<file path="config.mk">
export PLATFORM = asap7
export DESIGN_NAME = n64_frame_receiver
export DESIGN_NICKNAME = d
export VERILOG_FILES = /design/src/rtl/n64_frame_receiver.sv
export SDC_FILE = /design/constraint.sdc
export NUM_CORES = 1
export LEC_CHECK = 0
export BUFFER_PORTS_ARGS = -buffer_cell BUFx2_ASAP7_75t_R
export CORE_UTILIZATION = 64
export CORNER = BC
export CTS_CLUSTER_SIZE = 20
export DETAILED_ROUTE_END_ITERATION = 16
export PLACE_DENSITY = 0.87
export SKIP_LAST_GASP = 1
export SLEW_MARGIN = 20
export SYNTH_ARGS = -nofsm -noshare
export SYNTH_HDL_FRONTEND = slang
export SYNTH_SLANG_ARGS = --single-unit
</file>
<file path="constraint.sdc">
# times in ps, capacitances in fF
create_clock -name clock -period 400 [get_ports clock]
set_input_delay 0 -clock clock [delete_from_list [all_inputs] [get_ports clock]]
set_output_delay 0 -clock clock [all_outputs]
set_load 1 [all_outputs]
</file>
<file path="src/rtl/n64_frame_receiver.sv">
// rtl/n64_frame_receiver.sv - oversampled N64 one-wire response frame decoder
module n64_frame_receiver #(
    parameter int CLKS_PER_US = 12,
    parameter int FRAME_BITS  = 32,
    parameter int SYNC_STAGES = 2,
    parameter int TIMEOUT_US  = 6
) (
    input  logic                              clock,
    input  logic                              reset_n,
    input  logic                              line_in,
    input  logic                              enable,
    output logic [FRAME_BITS-1:0]             frame_data,
    output logic                              frame_valid,
    output logic                              frame_error,
    output logic                              busy,
    output logic [$clog2(FRAME_BITS+2)-1:0]   bit_count
);

    localparam int SAMPLE  = 2 * CLKS_PER_US;
    localparam int TIMEOUT = TIMEOUT_US * CLKS_PER_US;
    localparam int TW      = $clog2(TIMEOUT + 1);
    localparam int CW      = $clog2(FRAME_BITS + 2);

    localparam logic [TW-1:0] SAMPLE_LAST  = TW'(SAMPLE - 1);
    localparam logic [TW-1:0] TIMEOUT_LAST = TW'(TIMEOUT - 1);
    localparam logic [CW-1:0] BIT_MAX      = CW'(FRAME_BITS);

    typedef enum logic [2:0] {
        S_IDLE,
        S_LOW,
        S_WAIT_HIGH,
        S_HIGH,
        S_DONE,
        S_ERROR
    } state_t;

    state_t                  state;
    logic [SYNC_STAGES-1:0]  sync_q;
    logic                    line_s;
    logic                    line_prev;
    logic                    fall;
    logic [TW-1:0]           timer;
    logic [FRAME_BITS-1:0]   shift_reg;

    assign line_s = sync_q[SYNC_STAGES-1];
    assign fall   = line_prev & ~line_s;
    assign busy   = (state != S_IDLE);

    // Bring the asynchronous line into the clock domain; idle level is high.
    always_ff @(posedge clock or negedge reset_n) begin
        if (!reset_n) begin
            sync_q    <= '1;
            line_prev <= 1'b1;
        end else begin
            sync_q    <= {sync_q[SYNC_STAGES-2:0], line_in};
            line_prev <= line_s;
        end
    end

    // Bit-cell decoder: time each low phase, sample at mid-cell, police gaps.
    always_ff @(posedge clock or negedge reset_n) begin
        if (!reset_n) begin
            state       <= S_IDLE;
            timer       <= '0;
            bit_count   <= '0;
            shift_reg   <= '0;
            frame_data  <= '0;
            frame_valid <= 1'b0;
            frame_error <= 1'b0;
        end else begin
            frame_valid <= 1'b0;
            frame_error <= 1'b0;
            if (!enable) begin
                state     <= S_IDLE;
                timer     <= '0;
                bit_count <= '0;
            end else begin
                case (state)
                    S_IDLE: begin
                        timer     <= '0;
                        bit_count <= '0;
                        if (fall) begin
                            state <= S_LOW;
                        end
                    end
                    S_LOW: begin
                        if (timer == SAMPLE_LAST) begin
                            if (bit_count < BIT_MAX) begin
                                shift_reg <= (shift_reg << 1) | FRAME_BITS'(line_s);
                                bit_count <= bit_count + 1'b1;
                                timer     <= timer + 1'b1;
                                state     <= S_WAIT_HIGH;
                            end else if (line_s) begin
                                // Stop bit read as 1: publish the word during DONE.
                                frame_data  <= shift_reg;
                                frame_valid <= 1'b1;
                                state       <= S_DONE;
                            end else begin
                                frame_error <= 1'b1;
                                state       <= S_ERROR;
                            end
                        end else begin
                            timer <= timer + 1'b1;
                        end
                    end
                    S_WAIT_HIGH: begin
                        if (line_s) begin
                            timer <= '0;
                            state <= S_HIGH;
                        end else if (timer == TIMEOUT_LAST) begin
                            frame_error <= 1'b1;
                            state       <= S_ERROR;
                        end else begin
                            timer <= timer + 1'b1;
                        end
                    end
                    S_HIGH: begin
                        if (fall) begin
                            timer <= '0;
                            state <= S_LOW;
                        end else if (timer == TIMEOUT_LAST) begin
                            frame_error <= 1'b1;
                            state       <= S_ERROR;
                        end else begin
                            timer <= timer + 1'b1;
                        end
                    end
                    S_DONE:  state <= S_IDLE;
                    S_ERROR: state <= S_IDLE;
                    default: state <= S_IDLE;
                endcase
            end
        end
    end

endmodule

</file>
<file path="asap7_excerpts/config.mk">
# Excerpt of asap7/config.mk
# The design's config.mk overrides what is set with ?=.
export DONT_USE_CELLS          = *x1p*_ASAP7* *xp*_ASAP7*
export DONT_USE_CELLS          += SDF* ICG*
export IO_PLACER_H             ?= M4
export IO_PLACER_V             ?= M5
export PLACE_DENSITY ?= 0.60
export MIN_ROUTING_LAYER       ?= M2
export MIN_CLK_ROUTING_LAYER   ?= M4
export MAX_ROUTING_LAYER       ?= M7
</file>
<file path="asap7_excerpts/tech.lef">
# Excerpt of asap7/lef/asap7_tech_1x_201209.lef
LAYER M1
  TYPE ROUTING ;
  DIRECTION VERTICAL ;
  PITCH 0.036 ;
  WIDTH 0.018 ;
END M1
LAYER M2
  TYPE ROUTING ;
  DIRECTION HORIZONTAL ;
  WIDTH 0.018 ;
  PITCH 0.045 0.036 ;
END M2
LAYER M3
  TYPE ROUTING ;
  DIRECTION VERTICAL ;
  PITCH 0.036 ;
  WIDTH 0.018 ;
END M3
LAYER M4
  TYPE ROUTING ;
  DIRECTION HORIZONTAL ;
  PITCH 0.048 ;
  WIDTH 0.024 ;
END M4
LAYER M5
  TYPE ROUTING ;
  DIRECTION VERTICAL ;
  PITCH 0.048 ;
  WIDTH 0.024 ;
END M5
LAYER M6
  TYPE ROUTING ;
  DIRECTION HORIZONTAL ;
  PITCH 0.064 ;
  WIDTH 0.032 ;
END M6
LAYER M7
  TYPE ROUTING ;
  DIRECTION VERTICAL ;
  PITCH 0.064 ;
  WIDTH 0.032 ;
  TYPE ROUTING ;
  DIRECTION VERTICAL ;
END M7
# Excerpt of asap7/lef/asap7sc7p5t_28_R_1x_220121a.lef
SITE asap7sc7p5t
  CLASS CORE ;
  SIZE 0.054 BY 0.270 ;
END asap7sc7p5t
</file>
<file path="asap7_excerpts/setRC.tcl">
# Excerpt of asap7/setRC.tcl
# kohm/um and fF/um, for estimates until the routed wires are extracted.
set_layer_rc -layer M2 -resistance 4.62311E-02 -capacitance 1.84542E-01
set_layer_rc -layer M3 -resistance 3.63251E-02 -capacitance 1.53955E-01
set_layer_rc -layer M4 -resistance 2.03083E-02 -capacitance 1.89434E-01
set_layer_rc -layer M5 -resistance 1.93005E-02 -capacitance 1.71593E-01
set_layer_rc -layer M6 -resistance 1.18619E-02 -capacitance 1.76146E-01
set_layer_rc -layer M7 -resistance 1.25311E-02 -capacitance 1.47030E-01
set_wire_rc -signal -resistance 3.23151E-02 -capacitance 1.73323E-01
set_wire_rc -clock -resistance 5.13971E-02 -capacitance 1.44549E-01
</file>
<file path="asap7_excerpts/cells.lib">
/* An excerpt, not the whole library; the values are those that the flow read. Cells: for some kinds
   of gate, the type with the most instances after synthesis. It also covers part of the worst setup
   path after layout. Some of that path's arcs have their delay table, with only the index points
   near the path's slews and loads. The other tables are samples, cut to their first index points.
   All files have the units and conditions of the first. Other cells, attributes and tables are
   omitted. */
/* asap7/lib/NLDM/asap7sc7p5t_AO_RVT_FF_nldm_211120.lib.gz */
library (asap7sc7p5t_AO_RVT_FF_nldm_211120) {
  delay_model : table_lookup;
  capacitive_load_unit (1,ff);
  leakage_power_unit : "1pW";
  time_unit : "1ps";
  voltage_unit : "1V";
  input_threshold_pct_fall : 50;
  input_threshold_pct_rise : 50;
  nom_temperature : 0;
  nom_voltage : 0.77;
  output_threshold_pct_fall : 50;
  output_threshold_pct_rise : 50;
  slew_lower_threshold_pct_fall : 10;
  slew_lower_threshold_pct_rise : 10;
  slew_upper_threshold_pct_fall : 90;
  slew_upper_threshold_pct_rise : 90;
  operating_conditions (PVT_0P77V_0C) {
    process : 1;
    temperature : 0;
    voltage : 0.77;
  }
  cell (AOI21x1_ASAP7_75t_R) {
    area : 0.11664;
    leakage_power () {
      value : 80.7926;
    }
    pin (Y) {
      direction : output;
      function : "(!A1 * !B) + (!A2 * !B)";
    }
    pin (A1) {
      direction : input;
      capacitance : 1.23979;
      rise_capacitance : 1.22328;
      fall_capacitance : 1.23979;
    }
    pin (A2) {
      direction : input;
      capacitance : 1.08977;
      rise_capacitance : 1.08884;
      fall_capacitance : 1.08977;
    }
    pin (B) {
      direction : input;
      capacitance : 1.24162;
      rise_capacitance : 1.24162;
      fall_capacitance : 1.23913;
    }
  }
}
/* asap7/lib/NLDM/asap7sc7p5t_INVBUF_RVT_FF_nldm_220122.lib.gz */
library (asap7sc7p5t_INVBUF_RVT_FF_nldm_211120) {
  lu_table_template (delay_template_7x7_x1) {
    variable_1 : input_net_transition;
    variable_2 : total_output_net_capacitance;
  }
  cell (BUFx6f_ASAP7_75t_R) {
    area : 0.1458;
    pin (Y) {
      direction : output;
      function : "A";
      timing () {
        related_pin : "A";
        timing_sense : positive_unate;
        timing_type : combinational;
        cell_rise (delay_template_7x7_x1) {
          index_1 ("40, 80");
          index_2 ("46.08, 92.16, 184.32");
          values ( \
            "39.4394, 60.216, 101.649", \
            "44.03, 64.9119, 106.453" \
          );
        }
      }
    }
    pin (A) {
      direction : input;
      capacitance : 1.33316;
      rise_capacitance : 1.33316;
      fall_capacitance : 1.32962;
    }
  }
  cell (INVx1_ASAP7_75t_R) {
    area : 0.04374;
    leakage_power () {
      value : 32.6162;
    }
    pin (Y) {
      direction : output;
      function : "!A";
      timing () {
        related_pin : "A";
        timing_sense : negative_unate;
        timing_type : combinational;
        cell_rise (delay_template_7x7_x1) {
          index_1 ("40, 80");
          index_2 ("2.88, 5.76, 11.52");
          values ( \
            "21.4407, 30.6086, 45.8807", \
            "28.861, 41.2033, 59.6935" \
          );
        }
      }
    }
    pin (A) {
      direction : input;
      capacitance : 0.683716;
      rise_capacitance : 0.683678;
      fall_capacitance : 0.683716;
    }
  }
}
/* asap7/lib/NLDM/asap7sc7p5t_OA_RVT_FF_nldm_211120.lib.gz */
library (asap7sc7p5t_OA_RVT_FF_nldm_211120) {
  lu_table_template (delay_template_7x7_x1) {
    variable_1 : input_net_transition;
    variable_2 : total_output_net_capacitance;
  }
  cell (OA21x2_ASAP7_75t_R) {
    area : 0.10206;
    leakage_power () {
      value : 118.393;
    }
    pin (Y) {
      direction : output;
      function : "(A1 * B) + (A2 * B)";
      timing () {
        related_pin : "A2";
        timing_sense : positive_unate;
        timing_type : combinational;
        cell_rise (delay_template_7x7_x1) {
          index_1 ("40, 80, 160, 320");
          index_2 ("1.44, 2.88");
          values ( \
            "23.0486, 25.6471", \
            "27.9889, 30.6304", \
            "34.1235, 36.9987", \
            "41.4966, 44.7201" \
          );
        }
      }
    }
    pin (A1) {
      direction : input;
      capacitance : 0.618357;
      rise_capacitance : 0.61012;
      fall_capacitance : 0.618357;
    }
    pin (A2) {
      direction : input;
      capacitance : 0.64849;
      rise_capacitance : 0.64849;
      fall_capacitance : 0.648421;
    }
    pin (B) {
      direction : input;
      capacitance : 0.636321;
      rise_capacitance : 0.636321;
      fall_capacitance : 0.629252;
    }
  }
}
/* asap7/lib/NLDM/asap7sc7p5t_SIMPLE_RVT_FF_nldm_211120.lib.gz */
library (asap7sc7p5t_SIMPLE_RVT_FF_nldm_250407) {
  lu_table_template (delay_template_7x7) {
    variable_1 : input_net_transition;
    variable_2 : total_output_net_capacitance;
  }
  cell (AND4x2_ASAP7_75t_R) {
    area : 0.11664;
    pin (Y) {
      direction : output;
      function : "(A * B * C * D)";
      timing () {
        related_pin : "D";
        timing_sense : positive_unate;
        timing_type : combinational;
        cell_rise (delay_template_7x7) {
          index_1 ("20, 40, 80");
          index_2 ("5.76, 11.52, 23.04");
          values ( \
            "36.5554, 45.5351, 61.5901", \
            "38.2894, 47.305, 63.3881", \
            "40.8816, 50.0111, 66.2536" \
          );
        }
      }
    }
    pin (A) {
      direction : input;
      capacitance : 0.656848;
      rise_capacitance : 0.655768;
      fall_capacitance : 0.656848;
    }
    pin (B) {
      direction : input;
      capacitance : 0.613642;
      rise_capacitance : 0.613642;
      fall_capacitance : 0.602716;
    }
    pin (C) {
      direction : input;
      capacitance : 0.611367;
      rise_capacitance : 0.611367;
      fall_capacitance : 0.600087;
    }
    pin (D) {
      direction : input;
      capacitance : 0.629098;
      rise_capacitance : 0.629098;
      fall_capacitance : 0.616871;
    }
  }
  cell (NAND2x1_ASAP7_75t_R) {
    area : 0.08748;
    cell_leakage_power : 73.0228;
    leakage_power () {
      value : 73.0228;
    }
    pin (Y) {
      direction : output;
      function : "(!A) + (!B)";
    }
    pin (A) {
      direction : input;
      capacitance : 1.07898;
      rise_capacitance : 1.07898;
      fall_capacitance : 1.04531;
    }
    pin (B) {
      direction : input;
      capacitance : 1.08055;
      rise_capacitance : 1.07894;
      fall_capacitance : 1.08055;
    }
  }
}
/* asap7/lib/NLDM/asap7sc7p5t_SEQ_RVT_FF_nldm_220123.lib */
library (asap7sc7p5t_SEQ_RVT_FF_nldm_220123) {
  lu_table_template (delay_template_7x7) {
    variable_1 : input_net_transition;
    variable_2 : total_output_net_capacitance;
  }
  power_lut_template (passive_power_template_7x1) {
    variable_1 : input_transition_time;
  }
  cell (DFFASRHQNx1_ASAP7_75t_R) {
    area : 0.37908;
    leakage_power () {
      value : 190.671;
    }
    pin (QN) {
      direction : output;
      function : "IQN";
      timing () {
        related_pin : "CLK";
        timing_sense : non_unate;
        timing_type : rising_edge;
        cell_fall (delay_template_7x7) {
          index_1 ("20, 40");
          index_2 ("5.76, 11.52");
          values ( \
            "60.73, 76.2625", \
            "64.8754, 80.4174" \
          );
        }
      }
    }
    pin (CLK) {
      direction : input;
      capacitance : 0.503152;
      rise_capacitance : 0.503152;
      fall_capacitance : 0.502958;
      internal_power () {
        when : "(!D * !RESETN * !SETN * !QN)";
        rise_power (passive_power_template_7x1) {
          index_1 ("5, 10");
          values ( \
            "0.3345, 0.32966" \
          );
        }
      }
    }
    pin (D) {
      direction : input;
      capacitance : 0.623429;
      rise_capacitance : 0.623429;
      fall_capacitance : 0.620511;
    }
    pin (RESETN) {
      direction : input;
      capacitance : 0.802909;
      rise_capacitance : 0.802909;
      fall_capacitance : 0.800303;
    }
    pin (SETN) {
      direction : input;
      capacitance : 1.16446;
      rise_capacitance : 1.16211;
      fall_capacitance : 1.16446;
    }
    ff (IQN,IQNN) {
      clear : "!SETN";
      clocked_on : "CLK";
      next_state : "!D";
      preset : "!RESETN";
    }
  }
}
</file>
# Use of the excerpt's cells after synthesis
# synth_cell_usage
cell,count,total_area_um2
DFFASRHQNx1,85,32.222
INVx1,54,2.362
OA21x2,38,3.878
NAND2x1,37,3.237
AOI21x1,36,4.199
BUFx6f,4,0.583
types not in the excerpt (24),126,12.364
total,380,58.845

# Cell delays on the worst setup path of the routed design
# Extracted parasitics: loads include the wires, and delays are computed at the effective capacitance, not at the whole load.
# layout_launch
kind,register to register
launch_clock_arrival_ps,48.1
# layout_arcs
cell,arc,edges,input_wire_delay_ps,in_slew_ps,fanout,output_load_fF,arc_delay_ps,out_arrival_ps
DFFASRHQNx1,CLK -> QN,rise -> fall,0.0,30.5,10,8.85,70.9,119.0
INVx1,A -> Y,fall -> rise,0.4,57.8,8,5.69,34.8,154.2
AND4x1,B -> Y,rise -> rise,0.4,46.4,6,3.97,38.0,192.6
AND4x2,D -> Y,rise -> rise,0.5,30.9,10,10.25,43.4,236.6
BUFx6f,A -> Y,rise -> rise,1.2,41.7,55,53.22,29.7,267.5
OA21x2,A2 -> Y,rise -> rise,27.6,102.3,1,1.03,28.9,324.0
# layout_capture
arrival_time_ps,324.2
required_ps,435.5
path_slack_ps,111.4

==> flow_summary_export.csv <==
group,metric,value,unit
status,run_status,"finished, final reports clean",
timing,worst_slew_pin_slew,116,ps
timing,skew,5.22,ps
layout,fillers,443,
worst_setup_path,crit_path_start_kind,"flip-flop",
detailed_routing,routed-wl-m3,488,microns
power,cellLeakagePower,35.2,nW
timing,grt_setup_unrepaired,"false",
power,vdd.ir_drop.worst,2630,uV
detailed_routing,via_per_inst,6.35,
logic_synthesis,synth_cell_types,30,
placement,final_gp_congestion,0.544,
placement,hpwl_dp,640,microns
power,seq_power_share,45.4,%
layout,n_antenna_cell,0,
worst_setup_path,family_with_the_most_delay_on_the_worst_path,"simple AND/OR/NAND/NOR gates",
detailed_routing,firstDrtPassIters,3,
logic_synthesis,post_synth_instance_area,58.8,sq um
layout,finalNetCount,516,
detailed_routing,vias,3730,
layout,multi_input_area,22.2,sq um
timing,holdWs,3.79,ps
timing,final_max_slew_viol_count,0,
power,total_switching_power,0.000186,W
detailed_routing,post_drt_wl_per_cell,1.59,microns
floorplanning,num_rows,35,
cts,numCtsBuffers,9,
detailed_routing,wirelength_m2,327,microns
timing,achievable-frequency,3460,MHz
global_route,global_route.usage.total,8.90,%
detailed_routing,first_drt_iteration_drcs,113,
layout,area_growth_syn_to_layout,16.7,%
layout,final_util,76.0,%
hold_path,worstHoldPathType,"in2reg",
layout,register_area,32.2,sq um
cts,cts-htree-levels,3,
timing,hold_violations_final,0,
worst_setup_path,cp_slowest_cell,"DFFASRHQNx1",
detailed_routing,finalWirelength,931,microns
cts,cts_buffer_depth,2,
worst_setup_path,critical_path.max_fanout,55,
global_route,global_route.overflow_total,0,
detailed_routing,maxUsedRoutingLayer,"M5",
cts,cts_setup_buffers,0,
worst_setup_path,crit_path_from,"state[0]",
cts,ctsRootBufferMaster,"BUFx2",
detailed_routing,routed_wl_m4,86,microns
global_route,vias_in_the_first_global_route,3605,
cts,cts_clock_pin_slew_for_the_worst_setup_and_hold_paths,31,ps
logic_synthesis,post_synth.cell_area_avg,0.155,sq um
floorplanning,floorplan.core_area,90.3,sq um
logic_synthesis,seq_area_frac_synth,54.8,%
layout,fraction_of_final_layout_cells_sized_beyond_drive_strength_1,31.7,%
timing,slew-limit-headroom,63.8,%
logic_synthesis,count_of_synthesis_stage_warnings_from_yosys,1,
cts,cts_tree,"done",
worst_setup_path,critical_path.n_buffers_inverters,2,
timing,timing.final.crit_period,289,ps
placement,buffer_ports.inserted,44,
timing,report.final.setup_viol,0,
floorplanning,initial_utilization,65.1,%
logic_synthesis,number_of_register_bits_inferred_by_synthesis,85,
power,power.internal,0.000339,W
worst_setup_path,cpPeakStageDelay,71,ps
worst_setup_path,worst-endpoint-required,436,ps
power,power.share.clock,34.9,%
job,cap_violations,0,
global_route,first_pass_grt_wire_length,1.59,mm
placement,post_dp_cell_area,66.1,sq um
worst_setup_path,timing.critical_path.cells,"INVx1 -> AND4x1 -> AND4x2 -> BUFx6f -> OA21x2",
floorplanning,floorplan.die.height,11.6,microns
global_route,largest_net_degree_at_the_start_of_global_routing,56,
cts,later_pin_clock_latency_in_the_skew_report,48,ps
power,p_sw_share,35.4,%
worst_setup_path,critPathKind,"reg2reg",
detailed_routing,ant_nets,0,
worst_setup_path,setup.worst_path.end_class,"flip-flop",
floorplanning,die_x,11.6,microns
cts,cts.sink_count,85,
floorplanning,ios,45,
timing,layout_worst_path_cycle_share,72.2,%
power,total_power,0.000525,W
power,cellPowerDensity,7640,nW/um^2
power,share_of_total_power_in_combinational_logic,19.7,%
timing,setup-tns-final,0,ps
worst_setup_path,worstPathArrival,324,ps
layout,post-route-cell-area,68.7,sq um
hold_path,min_from,"enable",
floorplanning,floorplan.die_area,134,sq um
worst_setup_path,timing.rr.start,"state[0]",
logic_synthesis,synth_cells,380,
detailed_routing,post-route-drc-count,0,
-- layer usage --
| layer | global-route usage, % | up-vias |
|---|---|---|
| M5 | 2.19 | 0 |
| M3 | 18.9 | 221 |
| M4 | 2.91 | 38 |
| M7 | 0 | - |
| M2 | 19.7 | 2056 |
| M6 | 0 | 0 |
| M1 | - | 1415 |
-- cells in the mapped netlist, drive strengths merged --
master	n	area [sq um]
AOI221	1	0.204
NOR3	2	0.321
AO32	2	0.233
AO31	1	0.233
OR3	8	0.700
NOR2	7	0.612
AO22	1	0.131
AO221	1	0.146
OAI21	6	0.700
AND2	34	3.21
NAND3	1	0.160
OA211	8	0.933
DFFASRHQN	85	32.2
INV	54	2.36
TIEHI	1	0.0437
OR5	2	0.248
OA21	38	3.88
NAND2	37	3.24
AND4	5	0.510
BUF	24	2.04
AOI21	36	4.20
OR4	5	0.510
AND3	4	0.350
OAI22	2	0.292
AO21	9	0.787
OR2	4	0.350
AND5	2	0.233
-- worst reg2reg max path: cells and delay by family, from the launching register on --
| family | cells | stage delay, ps |
|---|---|---|
| flip-flops | 1 | 71 |
| buffers and inverters | 2 | 66 |
| AO/OA/AOI/OAI | 1 | 57 |
| AND/OR/NAND/NOR | 2 | 82 |
-- path summary, 6_finish.rpt --
kind	slack (ps)	end	cells past startpoint
min in group asynchronous	4	line_prev	6
max in group asynchronous	335	sync_q[0]	6
setup / recovery	111	frame_data[5]	5
setup reg to reg	111	frame_data[5]	5
hold reg to reg	32	sync_q[1]	1
hold / removal	4	bit_count[0]	4
-- cells in the final DEF, fill, tap and decap left out, types with 5 or more instances in the layout --
master,count
BUFx2,67
NAND2x1,37
OR3x1,8
NOR2x1,7
AND2x2,30
OA21x2,38
DFFASRHQNx1,85
OA211x2,8
AO21x1,9
OR4x1,5
AOI21x1,36
TIEHIx1,85
INVx1,54
OAI21x1,6
-- per-stage QoR --
step | worst slack [ps] | std cells
6_report | 111 | 587
5_1_grt | 103 | 587
4_1_cts | 117 | 587
3_5_place_dp | 124 | 557
3_3_place_gp | 128 | 557
2_1_floorplan | 165 | 464
-- area by class of cell --
class	instances	area share [%]
Multi-Input combinational cell	216	32.3
Clock inverter	4	0.510
Sequential cell	85	46.9
Clock buffer	12	1.72
Tap cell	70	2.97
Inverter	54	3.44
Tie cell	85	5.41
Timing Repair Buffer	61	6.71
-- timing repair --
item | CTS | global route
endpoints found under the hold margin | 46 | 0
gates resized for setup | 0 | 0
hold buffers | 14 | 0
-- logic make-up after synthesis --
family                 count (synthesis)  share of synthesized area, %
and+or+nand+nor                      111                          17.7
AOI/OAI and AO/OA                    105                          19.9
DFF                                   85                          54.8
buffers and inverters                 78                          7.48
other                                  1                        0.0743
-- power groups by stage --
stage / Combinational, W / Sequential, W / Clock (W)
3_5_place_dp: 0.0000983 / 0.000245 / 0
5_1_grt: 0.000109 / 0.000239 / 0.000194
2_1_floorplan: 0.0000998 / 0.000234 / 0
3_3_place_gp: 0.0000962 / 0.000245 / 0
6_report: 0.000103 / 0.000238 / 0.000183
4_1_cts: 0.000103 / 0.000238 / 0.000184
(Power assumes the default switching activity.)
